==> config.mk <==
export PLATFORM = ihp-sg13g2
export DESIGN_NAME = trim_rx_flat
export DESIGN_NICKNAME = d
export VERILOG_FILES = /design/src/rtl/trim_rx_pkg.sv /design/src/rtl/trim_rx_if.sv /design/src/rtl/trim_rx_sync.sv /design/src/rtl/trim_rx.sv /design/src/flat_wrapper.sv
export SDC_FILE = /design/constraint.sdc
export NUM_CORES = 1
export LEC_CHECK = 0
export BUFFER_PORTS_ARGS = -buffer_cell sg13g2_buf_2
export CORE_AREA = 20 20 118 121
export DETAILED_ROUTE_END_ITERATION = 8
export DIE_AREA = 0 0 138 141
export HOLD_SLACK_MARGIN = 0.08
export PLACE_DENSITY = 0.54
export RECOVER_POWER = 25
export SYNTH_ARGS = -nofsm -noshare
export SYNTH_HDL_FRONTEND = slang
export SYNTH_SLANG_ARGS = --single-unit
export TNS_END_PERCENT = 100
==> constraint.sdc <==
create_clock -name CLK50 -period 2.1 [get_ports CLK50]
set_clock_uncertainty 0.05 [all_clocks]
set_input_delay 0.105 -clock CLK50 [delete_from_list [all_inputs] [get_ports CLK50]]
set_output_delay 0.105 -clock CLK50 [all_outputs]
set_load 0.1 [all_outputs]
==> src/rtl/trim_rx_pkg.sv <==
// Shared definitions for the BGR trim link: word length, receiver FSM states
// and the MSB-first shift helper used by both ends of the link.
package trim_rx_pkg;

    localparam int unsigned TRIM_W = 12;

    typedef enum logic {
        ST_IDLE  = 1'b0,
        ST_SHIFT = 1'b1
    } trim_state_e;

    // MSB-first: the newest bit always enters at the LSB end.
    function automatic logic [TRIM_W-1:0] shift_in(input logic [TRIM_W-1:0] word,
                                                   input logic              bit_in);
        return {word[TRIM_W-2:0], bit_in};
    endfunction

endpackage

==> src/rtl/trim_rx_if.sv <==
// Trim link bundle: serial strobe/data from the generator side and the
// parallel trim word plus status returned by the receiver.
interface trim_rx_if #(
    parameter int unsigned WIDTH = trim_rx_pkg::TRIM_W
);
    logic             ENCLK;
    logic             DIN;
    logic [WIDTH-1:0] TRIMCODE;
    logic             VALID;
    logic             BUSY;
    logic             ERR;

    modport master (
        output ENCLK, DIN,
        input  TRIMCODE, VALID, BUSY, ERR
    );

    modport slave (
        input  ENCLK, DIN,
        output TRIMCODE, VALID, BUSY, ERR
    );
endinterface

==> src/rtl/trim_rx_sync.sv <==
// Two-flop synchronizer for the asynchronous ENCLK/DIN pair, plus rising-edge
// detect on ENCLK. DIN is delayed by the same two stages to stay bit-aligned.
module trim_sync (
    input  logic clk,
    input  logic rst,
    input  logic enclk,
    input  logic din,
    output logic rise,
    output logic d2
);
    logic e1, e2, e3;
    logic d1;

    always_ff @(posedge clk) begin
        if (rst) begin
            e1 <= 1'b0;
            e2 <= 1'b0;
            e3 <= 1'b0;
            d1 <= 1'b0;
            d2 <= 1'b0;
        end else begin
            e1 <= enclk;
            e2 <= e1;
            e3 <= e2;
            d1 <= din;
            d2 <= d1;
        end
    end

    assign rise = e2 & ~e3;

endmodule

==> src/rtl/trim_rx.sv <==
// BGR trim link receiver: oversamples ENCLK/DIN on CLK50, assembles an
// MSB-first word and presents it as TRIMCODE with VALID/BUSY/ERR status.
module trim_rx
    import trim_rx_pkg::*;
#(
    parameter int unsigned      WIDTH    = TRIM_W,
    parameter int unsigned      TIMEOUT  = 64,
    parameter logic [WIDTH-1:0] TRIM_RST = 12'h800
) (
    input  logic     CLK50,
    input  logic     RST,
    trim_rx_if.slave link
);
    localparam int unsigned BW = $clog2(WIDTH);
    localparam int unsigned TW = $clog2(TIMEOUT);
    localparam logic [BW-1:0] LAST_BIT = BW'(WIDTH - 1);
    localparam logic [TW-1:0] TO_LAST  = TW'(TIMEOUT - 1);

    logic rise, d2;

    trim_state_e      state, state_n;
    logic [WIDTH-1:0] shreg, shreg_n, shifted;
    logic [WIDTH-1:0] trimcode, trimcode_n;
    logic [BW-1:0]    bitcnt, bitcnt_n;
    logic [TW-1:0]    tocnt, tocnt_n;
    logic             valid, valid_n;
    logic             busy, busy_n;
    logic             err, err_n;

    trim_sync u_sync (
        .clk   (CLK50),
        .rst   (RST),
        .enclk (link.ENCLK),
        .din   (link.DIN),
        .rise  (rise),
        .d2    (d2)
    );

    always_ff @(posedge CLK50) begin
        if (RST) begin
            state    <= ST_IDLE;
            shreg    <= '0;
            trimcode <= TRIM_RST;
            bitcnt   <= '0;
            tocnt    <= '0;
            valid    <= 1'b0;
            busy     <= 1'b0;
            err      <= 1'b0;
        end else begin
            state    <= state_n;
            shreg    <= shreg_n;
            trimcode <= trimcode_n;
            bitcnt   <= bitcnt_n;
            tocnt    <= tocnt_n;
            valid    <= valid_n;
            busy     <= busy_n;
            err      <= err_n;
        end
    end

    assign shifted = shift_in(shreg, d2);

    always_comb begin
        state_n    = state;
        shreg_n    = shreg;
        trimcode_n = trimcode;
        bitcnt_n   = bitcnt;
        tocnt_n    = tocnt;
        valid_n    = 1'b0;
        err_n      = 1'b0;

        if (rise) begin
            shreg_n = shifted;
            tocnt_n = '0;
        end

        unique case (state)
            ST_IDLE: begin
                tocnt_n = '0;
                if (rise) begin
                    state_n  = ST_SHIFT;
                    bitcnt_n = BW'(1);
                end
            end
            ST_SHIFT: begin
                if (rise) begin
                    // Commit straight from the shifted value so VALID lands on the same edge as the last bit.
                    if (bitcnt == LAST_BIT) begin
                        state_n    = ST_IDLE;
                        bitcnt_n   = '0;
                        trimcode_n = shifted;
                        valid_n    = 1'b1;
                    end else begin
                        bitcnt_n = bitcnt + BW'(1);
                    end
                end else begin
                    if (tocnt != '1) begin
                        tocnt_n = tocnt + TW'(1);
                    end
                    if (tocnt == TO_LAST) begin
                        state_n  = ST_IDLE;
                        bitcnt_n = '0;
                        err_n    = 1'b1;
                    end
                end
            end
            default: state_n = ST_IDLE;
        endcase

        busy_n = (state_n == ST_SHIFT);
    end

    assign link.TRIMCODE = trimcode;
    assign link.VALID    = valid;
    assign link.BUSY     = busy;
    assign link.ERR      = err;

endmodule
==> src/flat_wrapper.sv <==
// flat-port wrapper written by rule: the top's interface ports become plain ports
module trim_rx_flat import trim_rx_pkg::*;
#(
    parameter int unsigned      WIDTH    = TRIM_W,
    parameter int unsigned      TIMEOUT  = 64,
    parameter logic [WIDTH-1:0] TRIM_RST = 12'h800
)
  (CLK50, RST, link_ENCLK, link_DIN, link_TRIMCODE, link_VALID, link_BUSY, link_ERR);
  trim_rx_if #(.WIDTH(WIDTH)) link_i ();
  input  logic CLK50;
  input  logic RST;
  input wire logic [$bits(link_i.ENCLK)-1:0] link_ENCLK;
  input wire logic [$bits(link_i.DIN)-1:0] link_DIN;
  output wire logic [$bits(link_i.TRIMCODE)-1:0] link_TRIMCODE;
  output wire logic [$bits(link_i.VALID)-1:0] link_VALID;
  output wire logic [$bits(link_i.BUSY)-1:0] link_BUSY;
  output wire logic [$bits(link_i.ERR)-1:0] link_ERR;
  assign link_i.ENCLK = link_ENCLK;
  assign link_i.DIN = link_DIN;
  assign link_TRIMCODE = link_i.TRIMCODE;
  assign link_VALID = link_i.VALID;
  assign link_BUSY = link_i.BUSY;
  assign link_ERR = link_i.ERR;
  trim_rx #(.WIDTH(WIDTH), .TIMEOUT(TIMEOUT), .TRIM_RST(TRIM_RST)) u_core (.CLK50(CLK50), .RST(RST), .link(link_i));
endmodule
Word level (Yosys, flattened, before mapping). Cells that the tools add are included.

Logic and storage cells: 43. Output and inout bits: 15. Register bits after elaboration: 41. Bits of input ports: 4.

Muxes and demuxes: 16. Bitwise gates (word level): 4. Reduce and logical (&&, ||, !) cells: 4. Add/sub/neg operators: 2. Equal/unequal tests: 5.

Operators with widths (count): $mux W6 (3); $mux W4 (4); $pmux W6 S2 (1); $pmux W4 S2 (1); $add A6 B1 Y6 const B (1); $eq A6 B6 Y1 const B (1); $mux W1 (6); $ne A6 B6 Y1 const B (1); $reduce_or A3 Y1 (2); $add A4 B1 Y4 const B (1); $eq A4 B4 Y1 const B (1); $ne A3 B2 Y1 const B (1); $not A1 Y1 (3); $reduce_and A3 Y1 (1); $ne A2 B1 Y1 const B (1); $pmux W1 S2 (1); $reduce_and A2 Y1 (1); $and A1 B1 Y1 (1).

Longest topological paths before layout. Gate-level depths: netlist of the first run.

Depth in word-level cells: 6. Depth in mapped cells: 5.

Modules after synthesis. From an unflattened synthesis of the first run, not the netlist that was laid out.

Cells, all modules: 177. Area, all modules: 3213.3 µm².

Modules (own cells, without submodules): trim_rx (times used 1, cells each 165, area each 2899.4 µm²); trim_sync (times used 1, cells each 12, area each 313.9 µm²).

Worst setup path before layout of the first run. OpenSTA, ideal clock, no wires.

Path kind: register -> register. Start: reg u_core.link.BUSY (netlist name). End: reg u_core.trimcode[10], in the netlist u_core.link.TRIMCODE[10]. Required time: 1.924 ns. Setup slack: 0.732 ns. Arrival: 1.192 ns. Library setup time: 0.126 ns. Path buffers: 1. Period minus slack after synthesis: 1.368 ns. Cell stages (with the launch flop): 6. Cell sequence: dfrbpq_1 nand2_1 nor4_2 buf_8 nand2b_1 a21oi_1.

RTL lines: to (signal assigned) (line trim_rx.sv:52) `trimcode <= trimcode_n;`; to (decl) (line trim_rx.sv:23) `logic [WIDTH-1:0] trimcode, trimcode_n;`.

Worst setup path in the final report of the first run.
Start: reg u_core.u_sync.e3. End: reg u_core.trimcode[6], in the netlist u_core.link.TRIMCODE[6].

Word-level cells in the longest chain between the ends: 3.

RTL lines: from (decl) (line trim_rx_sync.sv:11) `logic e1, e2, e3;`; from (signal assigned) (line trim_rx_sync.sv:18) `e3 <= 1'b0;`; from (signal assigned) (line trim_rx_sync.sv:24) `e3 <= e2;`; $not A1 Y1 (line trim_rx_sync.sv:30) `assign rise = e2 & ~e3;`; $and A1 B1 Y1 (line trim_rx_sync.sv:30); $reduce_and A3 Y1 (no source line).

Every way passes these cells. A chain may end at the register's enable or synchronous reset.

==> impl_metrics.ini, run 1 <==
[floorplan]
num_tap_cells = 0
start_util_pct = 33.78
ios = 19
die_w_um = 138
rows = 26
dieArea_um2 = 19460
chipHeight_um = 141
core_region_area_um2 = 9576

[synthesis]
synth_common_cells = 41 x dfrbpq_1, 33 x a21oi_1, 30 x nand2_1
postSynthAreaPerCell_um2 = 18.49
synth.distinct_cells = 23
synthMostInstantiatedCell = dfrbpq_1
ys_warn_count = 1
syn_area_um2 = 3235
syn_inst = 175
yosysTopAreaCell = dfrbpq_1
synth_seq_cells = 41
ys_seq_area_share_pct = 62.09
yosys-top-cells-area = dfrbpq_1 62%, a21oi_1 9.3%, nand2_1 6.7%, nand2b_1 3.9%, nand2_2 2.4%
synth_ff_type = dfrbpq_1
netlist.area_leader.share_pct = 62.09

[global_routing]
grt_max_degree = 9
overflow = 0
grt_pass1_vias = 1331
antenna_found_initial = 0
grtUsageTotal_pct = 3.720
grt_pass1_wl_um = 7934

[critical_path]
start_kind = register
worstPathArrival_ps = 1370
cpPeakStageDelay_ps = 400
worstSetupPathType = register to register
worstPathCellList = nand2b_2, nor4_2, buf_1, nand2b_1, a21oi_1
critPathBufInv = 1
end_kind = register
slowest_stage = nor4_2
critPathMaxFanout = 8
crit_required_ps = 2160
cp_top_family = simple AND/OR/NAND/NOR gates

[cells_and_area]
syn_to_final_growth_pct = 20.75
nNetsFinal = 256
final_util_pct = 40.79
diodes = 0
drive_above_1_share_pct = 9.339
finalNonFillerCells = 257
fill_cells = 617

[sta]
tns_ps = 0
worstMarginPinSlew_ps = 423.2
timing.fmax_mhz = 762.2
hold_violations = 0
rsz0062_at_grt = false
min_period_ps = 1312
setup_viol = 0
drv_fanout = 0
maxSlewHeadroom_pct = 83.12
slew_viol_final = 0
finalCritPeriodShare_pct = 62.48

[drt]
via_per_inst = 4.918
drt_wl_total_um = 4755
drcViolationCount = 0
routed-via-count = 1264
dr.pass1.iters = 4
post_drt_wl_per_cell_um = 18.50
drt_iter0_markers = 88
postRouteAntennaNets = 0

[power]
power_mw = 1.452
p_leak_nw = 362.5
peakVddDrop_uv = 3247
powerDensity_nw_per_um2 = 371.7

[clock_network]
cts_sinks = 41
postCtsSetupRepairBufs = 0
cts_tree = built
path_clk_slew_ps = 50
worstSkewPairLatency_ps = 230
clock_path_buffers = 2
numCtsBuffers = 9
cts_max_level = 3
ctsRootBufferMaster = buf_4

[place]
dp.cells = 236
gp_congestion = 0.4896
place_hpwl_um = 3505
port_buffers = 18

[worst_hold_path]
min_path_type = register to register

[job]
drv_cap = 0

[status]
outcome = complete, no violations
[registers in the layout (all words and copies together) (netlist names)]
| signal | flops |
|---|---|
| u_core.bitcnt | 4 |
| u_core.u_sync.e2 | 1 |
| u_core.link.ERR | 1 |
| u_core.tocnt | 6 |
| u_core.u_sync.e3 | 1 |
| u_core.u_sync.d2 | 1 |
| u_core.link.VALID | 1 |
| u_core.link.TRIMCODE | 12 |
| u_core.shreg | 11 |
| u_core.u_sync.e1 | 1 |
| u_core.link.BUSY | 1 |
| u_core.u_sync.d1 | 1 |
[metrics by stage]
stage | setup slack (ps) | hold WS (ps) | instance area, um2
floorplan | 732.1 | 145.1 | 3525
global placement | 834.9 | 198.2 | 3678
detailed placement | 788.1 | 201.5 | 3678
CTS | 766.0 | 211.5 | 3928
global route | 628.3 | 220.6 | 3906
finish | 788.0 | 210.5 | 3906
[power by group]
| part | total (mW) | switching, mW | internal (mW) |
|---|---|---|---|
| combinational | 0.0384 | 0.0251 | 0.0133 |
| clock | 0.352 | 0.184 | 0.167 |
| sequential | 1.06 | 0.00365 | 1.06 |
[area by class of cell]
| cell class | count | area [um2] | area share [%] |
|---|---|---|---|
| Multi-Input combinational cell | 123 | 1116 | 28.56 |
| Clock inverter | 7 | 38.10 | 0.9754 |
| Tie cell | 41 | 297.6 | 7.617 |
| Inverter | 1 | 5.443 | 0.1393 |
| Timing Repair Buffer | 35 | 310.3 | 7.942 |
| Sequential cell | 41 | 2009 | 51.42 |
| Clock buffer | 9 | 130.6 | 3.344 |
[final timing paths]
| check | cells past startpoint | start | slack (ps) | to |
|---|---|---|---|---|
| max | 5 | u_core.u_sync.e3 | 790 | u_core.link.TRIMCODE[6] |
| min | 1 | u_core.u_sync.d1 | 210 | u_core.u_sync.d2 |
| max reg2reg | 5 | u_core.u_sync.e3 | 790 | u_core.link.TRIMCODE[6] |
| min reg2reg | 1 | u_core.u_sync.d1 | 210 | u_core.u_sync.d2 |
[worst register-to-register path: cells and delay by family (launching register included)]
kind                   cells  stage delay, ps
AO/OA/AOI/OAI              1              50
buffers and inverters      1             220
flip-flops                 1             190
AND/OR/NAND/NOR            3             670
[cells in the final DEF (no fill, tap or decap), drive strengths merged, types with 2 or more instances in the layout]
cell type / instances
tiehi: 41
dfrbpq: 41
and3: 2
nand4: 2
nand2: 37
buf: 39
a21oi: 33
o21ai: 5
nor2: 8
nand2b: 15
inv: 8
dlygate4sd3: 5
nand3b: 3
nor3: 4
nor2b: 8
[routing by layer]
layer   vias to the layer above  wire (um)  GRT usage [%]
Metal5                        -          0              0
Metal4                        0         39              0
Metal1                      733          -              -
Metal2                      523       2594          9.739
Metal3                        8       2122          5.686
[timing repair]
| action | in CTS | in global routing |
|---|---|---|
| gates resized for setup | 0 | 0 |
| setup endpoints to repair | 0 | 0 |
| endpoints found under the hold margin | 3 | 0 |
| hold buffers | 5 | 0 |
[kinds of logic after synthesis]
family / count (synthesis) / share of synthesized area (%)
AND/OR/NAND/NOR: 84 / 23.39
flip-flops: 41 / 62.09
AO/OA/AOI/OAI: 38 / 10.66
buffers and inverters: 10 / 3.197
XOR/XNOR: 1 / 0.4487
other: 1 / 0.2243
(Power assumes the default switching activity.)
==> run 2: changes to the inputs <==
--- a/config.mk
+++ b/config.mk
@@ -5,12 +5,13 @@
 export SDC_FILE = /design/constraint.sdc
 export NUM_CORES = 1
 export LEC_CHECK = 0
+export ABC_AREA = 1
 export BUFFER_PORTS_ARGS = -buffer_cell sg13g2_buf_2
-export CORE_AREA = 20 20 118 121
+export CORE_AREA = 20 20 116 119
 export DETAILED_ROUTE_END_ITERATION = 8
-export DIE_AREA = 0 0 138 141
+export DIE_AREA = 0 0 136 139
 export HOLD_SLACK_MARGIN = 0.08
-export PLACE_DENSITY = 0.54
+export PLACE_DENSITY = 0.57
 export RECOVER_POWER = 25
 export SYNTH_ARGS = -nofsm -noshare
 export SYNTH_HDL_FRONTEND = slang
==> constraint.sdc (replaced) <==
create_clock -name CLK50 -period 1.2 [get_ports CLK50]
set_clock_uncertainty 0.05 [all_clocks]
set_input_delay 0.06 -clock CLK50 [delete_from_list [all_inputs] [get_ports CLK50]]
set_output_delay 0.06 -clock CLK50 [all_outputs]
set_load 0.1 [all_outputs]
==> impl_metrics.ini, run 2 <==
[synthesis]
synth_ff_type = dfrbpq_1
synth.distinct_cells = 20
yosysTopAreaCell = dfrbpq_1
synthMostInstantiatedCell = dfrbpq_1
postSynthAreaPerCell_um2 = 18.29
synth_compound_area_share_pct = 14.21
synth_mux_area_share_pct = 0
syn_inst = 171
synthSimpleGateAreaFrac_pct = 13.05
syn_area_um2 = 3128
synth_seq_cells = 41
netlist.area_leader.share_pct = 64.21
ys_warn_count = 1
synth_comb_area_leader = compound AO/OA/AOI/OAI gates
ys_seq_area_share_pct = 64.21
yosys-top-cells-area = dfrbpq_1 64%, o21ai_1 7.5%, a21oi_1 6.7%, inv_1 4.4%, nand2_2 3.8%
synth_xor_area_share_pct = 1.392
synth_common_cells = 41 x dfrbpq_1, 26 x o21ai_1, 25 x inv_1

[critical_path]
slowest_stage = dfrbpq_1
start_kind = register
regToRegStartpoint = u_core.u_sync.e2
worstPathCellList = inv_1, nor2_2, nand2_2, inv_2, nand2_2, nor2_2, buf_1, nand2_1, o21ai_1
worstSetupPathType = register to register
crit_required_ps = 1250
critPathMaxFanout = 6
cpPeakStageDelay_ps = 180
cp-startpoint = u_core.u_sync.e2
r2r_setup_slack_ps = 120
worstPathArrival_ps = 1130
end_kind = register
rr_worst_depth = 9
r2r_end = u_core.link.TRIMCODE[2]

[drt]
drt_wl_total_um = 4482
routed-via-count = 1209
post_drt_wl_per_cell_um = 17.58
dr.pass1.iters = 4
drt_iter0_markers = 27
via_per_inst = 4.741
postRouteAntennaNets = 0
drcViolationCount = 0

[floorplan]
die_w_um = 136
rows = 25
dieArea_um2 = 18900
start_util_pct = 34.65
num_tap_cells = 0
core_region_area_um2 = 9027
ios = 19
chipHeight_um = 139

[power]
powerDensity_nw_per_um2 = 673.2
peakVddDrop_uv = 5132
seqPwrFrac_pct = 73.3
combPwrFrac_pct = 3.1
p_leak_nw = 332.1
clkPwrFrac_pct = 23.7
power.internal_mw = 2.190
p_sw_uw = 380.7
p_sw_share_pct = 14.81

[clock_network]
worstSkewPairLatency_ps = 230
numCtsBuffers = 9
path_clk_slew_ps = 50
cts_tree = built
cts_sinks = 41
ctsRootBufferMaster = buf_4
cts_max_level = 3
clock_path_buffers = 2

[global_routing]
grt_pass1_vias = 1353
overflow = 0
grtUsageTotal_pct = 3.686
grt_max_degree = 9
antenna_found_initial = 0
grt_pass1_wl_um = 7516

[place]
port_buffers = 18
gp_congestion = 0.4760
dpl-instance-area_um2 = 3614
dp.cells = 236
place_hpwl_um = 3338
pre_cts_ws_ps = 131.3

[sta]
setup_viol = 0
finalCritPeriodShare_pct = 90.05
hold_violations = 0
timing.final.ws_setup_ps = 119.4
min_period_ps = 1081
timing.fmax_mhz = 925.4
slew_viol_final = 0
worstMarginPinSlew_ps = 420.9
maxSlewHeadroom_pct = 83.21
rsz0062_at_grt = false
tns_ps = 0
drv_fanout = 0

[cells_and_area]
layout_common_cells = 41 x dfrbpq_1, 41 x tiehi, 32 x inv_1
nNetsFinal = 254
final_area_um2 = 3819
finalNonFillerCells = 255
syn_to_final_growth_pct = 22.10
diodes = 0
largest_reg_flops = 12
drive_above_1_share_pct = 13.73
fill_cells = 583

[status]
outcome = complete, no violations

[job]
drv_cap = 0

[worst_hold_path]
min_path_type = register to register
worstHoldPathCells = 1
min_to = u_core.u_sync.e2
worstHoldStart = u_core.u_sync.e1
run 2: changes by cell type after synthesis, sizes merged, moves of 4 or more:
cell,previous run,this run
nand2b,15,1
o21ai,5,26
a21oi,33,23
nand3,1,5
nand2,37,23
inv,1,26
nor2b,8,4
run 2: per-layer routing:
metal / up-vias / GRT usage, % / wire (um) / part of all wire [%]
Metal2: 501 / 9.042 / 2432 / 54
Metal3: 4 / 5.990 / 2045 / 46
Metal4: 0 / 0 / 4 / 0.089
Metal5: - / 0 / 0 / 0
Metal1: 704 / - / - / -
run 2: cells by family (layout without fill, tap and decap cells):
family	after synthesis	count (layout)
other cells	1	41
simple gates	44	44
buf+inv	33	77
xor+xnor	3	3
compound gates	49	49
flops	41	41
run 2: worst max path at each step:
stage,to,slack (ps),depth (start not counted)
after floorplan,u_core.link.TRIMCODE[10],30,7
after global placement,u_core.link.TRIMCODE[7],170,8
after detailed placement,u_core.link.TRIMCODE[7],130,8
after CTS,u_core.link.TRIMCODE[7],120,8
after global routing,u_core.link.TRIMCODE[2],9,9
final,u_core.link.TRIMCODE[2],120,9
run 2: power by group through the flow:
| stage | Combinational [mW] | Clock (mW) | Sequential [mW] |
|---|---|---|---|
| floorplan | 0.0479 | 0 | 1.91 |
| global placement | 0.0712 | 0 | 1.91 |
| detailed placement | 0.0722 | 0 | 1.91 |
| CTS | 0.0781 | 0.638 | 1.88 |
| global route | 0.0907 | 0.687 | 1.88 |
| finish | 0.0786 | 0.609 | 1.88 |
run 2: timing repair:
| item | 4_1_cts | 5_1_grt |
|---|---|---|
| gates resized for setup | 0 | 1 |
| setup endpoints to repair | 0 | 1 |
| setup buffers | 0 | 0 |
| hold buffers | 3 | 0 |
| hold endpoints to repair | 4 | 0 |
run 2: final cells by class:
cell class	count	area [um2]	area share, %
multi-input combinational	96	896.3	23.47
inverter	26	143.3	3.753
sequential	41	2009	52.59
tie	41	297.6	7.791
clock buffer	9	130.6	3.420
timing repair buffer	35	304.8	7.981
clock inverter	7	38.10	0.9976
run 2: per-stage QoR:
step                total power, mW  hold WS, ps  utilization, %
CTS                           2.599        215.1           42.45
global route                  2.660        217.9           42.31
finish                        2.571        213.1           42.31
detailed placement            1.979        165.8           40.04
floorplan                     1.958        100.1               -
global placement              1.978        164.2           40.04
run 2: critical path: cells and delay by family (launching register included):
family	cells	cell delay [ps]
simple gates	5	440
buf+inv	3	230
flops	1	180
compound gates	1	50
==> run 3: changes to the inputs <==
--- a/config.mk
+++ b/config.mk
@@ -11,7 +11,7 @@
 export DETAILED_ROUTE_END_ITERATION = 8
 export DIE_AREA = 0 0 136 139
 export HOLD_SLACK_MARGIN = 0.08
-export PLACE_DENSITY = 0.57
+export PLACE_DENSITY = 0.55
 export RECOVER_POWER = 25
 export SYNTH_ARGS = -nofsm -noshare
 export SYNTH_HDL_FRONTEND = slang
==> constraint.sdc (replaced) <==
create_clock -name CLK50 -period 1 [get_ports CLK50]
set_clock_uncertainty 0.05 [all_clocks]
set_input_delay 0.05 -clock CLK50 [delete_from_list [all_inputs] [get_ports CLK50]]
set_output_delay 0.05 -clock CLK50 [all_outputs]
set_load 0.1 [all_outputs]
==> impl_metrics.ini, run 3 (synthesis results as in run 2) <==
[status]
outcome = complete, no violations

[critical_path]
rr_worst_depth = 9
start_kind = register
r2r_end = u_core.link.TRIMCODE[3]
slowest_stage = dfrbpq_1
critPathMaxFanout = 5
end_kind = register
worstSetupPathType = register to register
cpPeakStageDelay_ps = 180
worstPathArrival_ps = 1030
cp.depth = 9
crit_required_ps = 1050
cp_top_family = simple AND/OR/NAND/NOR gates
regToRegStartpoint = u_core.u_sync.e2
path_common_cell = nand2_2
r2r_setup_slack_ps = 20
worstPathCellList = inv_2, nor2_2, nand2_2, inv_2, nand2_2, nor2_2, buf_1, nand2_2, o21ai_1
critPathBufInv = 3

[drt]
dr.pass1.iters = 4
routed-via-count = 1259
drcViolationCount = 0
routed-wl-metal3_um = 2098
wl_metal4_um = 135
drt_wl_total_um = 4677
metal2_length_um = 2443
post_drt_wl_per_cell_um = 17.19
postRouteAntennaNets = 0
via_per_inst = 4.629
drt_iter0_markers = 70
routed.top_layer = Metal4

[floorplan]
rows = 25
start_util_pct = 34.65
die_w_um = 136
num_tap_cells = 0
core_region_area_um2 = 9027
dieArea_um2 = 18900
chipHeight_um = 139
ios = 19

[global_routing]
grtUsageTotal_pct = 3.777
overflow = 0
grt_max_degree = 9
grt_pass1_vias = 1352
grt_pass1_wl_um = 7668
antenna_found_initial = 0

[clock_network]
ctsRootBufferMaster = buf_4
cts_max_level = 3
clock_path_buffers = 2
numCtsBuffers = 9
path_clk_slew_ps = 40
worstSkewPairLatency_ps = 230
cts_sinks = 41
cts_tree = built

[sta]
worstMarginPinSlew_ps = 419.5
timing.fmax_mhz = 1020
finalCritPeriodShare_pct = 98.08
rsz0062_at_grt = true
min_period_ps = 980.8
slew_viol_final = 0
hold_violations = 0
setup_viol = 0
drv_fanout = 0
maxSlewHeadroom_pct = 83.27

[power]
clkPwrFrac_pct = 23.5
p_sw_share_pct = 14.78
p_leak_nw = 328.9
peakVddDrop_uv = 14600
p_sw_uw = 457.0
combPwrFrac_pct = 3.4
power.internal_mw = 2.635
powerDensity_nw_per_um2 = 775.9
seqPwrFrac_pct = 73.1
power_mw = 3.093

[cells_and_area]
layout_commonest_cell = tiehi
nNetsFinal = 271
syn_to_final_growth_pct = 27.44
largest_reg_flops = 12
final_util_pct = 44.16
layout_common_cells = 41 x tiehi, 38 x dfrbpq_1, 31 x buf_1
diodes = 0
drive_above_1_share_pct = 18.38

[worst_hold_path]
min_to = u_core.u_sync.e2
worstHoldStart = u_core.u_sync.e1
min_path_type = register to register
worstHoldPathCells = 1

[job]
drv_cap = 0

[place]
gp_congestion = 0.4763
place_hpwl_um = 3353
port_buffers = 18
==> run 3: cell types whose count changed in the layout (fill, tap and decap cells not counted), sizes merged <==
cell	before	now
buf	41	58
==> run 3: worst max path at each step <==
stage,from,endpoint,slack (ps)
floorplan,u_core.link.BUSY,u_core.link.TRIMCODE[10],20
global placement,u_core.u_sync.e2,u_core.link.TRIMCODE[11],50
detailed placement,u_core.u_sync.e2,u_core.link.TRIMCODE[3],20
CTS,u_core.u_sync.e2,u_core.link.TRIMCODE[8],3
global route,u_core.u_sync.e2,u_core.link.TRIMCODE[8],-40
finish,u_core.u_sync.e2,u_core.link.TRIMCODE[3],20
==> run 3: metal layers <==
metal | vias to the layer above | global-route usage (%)
Metal5 | - | 0
Metal3 | 16 | 5.951
Metal4 | 0 | 0.09723
Metal1 | 743 | -
Metal2 | 500 | 9.407
==> run 3: worst reg2reg max path: stages, from the launching register on <==
cell and delay (ps):
dfrbpq_1 180, inv_2 30, nor2_2 80, nand2_2 70
inv_2 40, nand2_2 60, nor2_2 130, buf_1 130
nand2_2 50, o21ai_1 40
==> run 3: cell type report <==
cell class	count	area [um2]
clock buffer	9	130.6
timing repair buffer	52	457.2
multi-input combinational	96	899.9
tie	41	297.6
inverter	26	148.8
clock inverter	7	38.10
sequential	41	2014
fill	568	5040
==> run 3: through the flow <==
step	cells	hold WS [ps]	TNS [ps]	setup WS, ps	cell area, um2
floorplan	211	90.13	0	15.05	3420
global placement	244	156.6	0	47.38	3696
detailed placement	244	153.7	0	19.52	3696
CTS	270	221.1	0	3.018	3966
global route	272	224.2	-315.9	-42.19	3986
finish	272	218.5	0	19.23	3986
==> run 3: power by group through the flow <==
stage	combinational [mW]	sequential (mW)	clock, mW
6_report	0.105	2.26	0.727
5_1_grt	0.120	2.26	0.825
4_1_cts	0.102	2.26	0.759
3_5_place_dp	0.0904	2.29	0
3_3_place_gp	0.0900	2.29	0
2_1_floorplan	0.0574	2.29	0
==> run 3: what timing repair did <==
action	CTS	global route
setup buffers	7	4
hold endpoints to repair	7	0
resized for setup	1	7
setup endpoints to repair	3	22
hold buffers	3	0
pin swaps	3	4
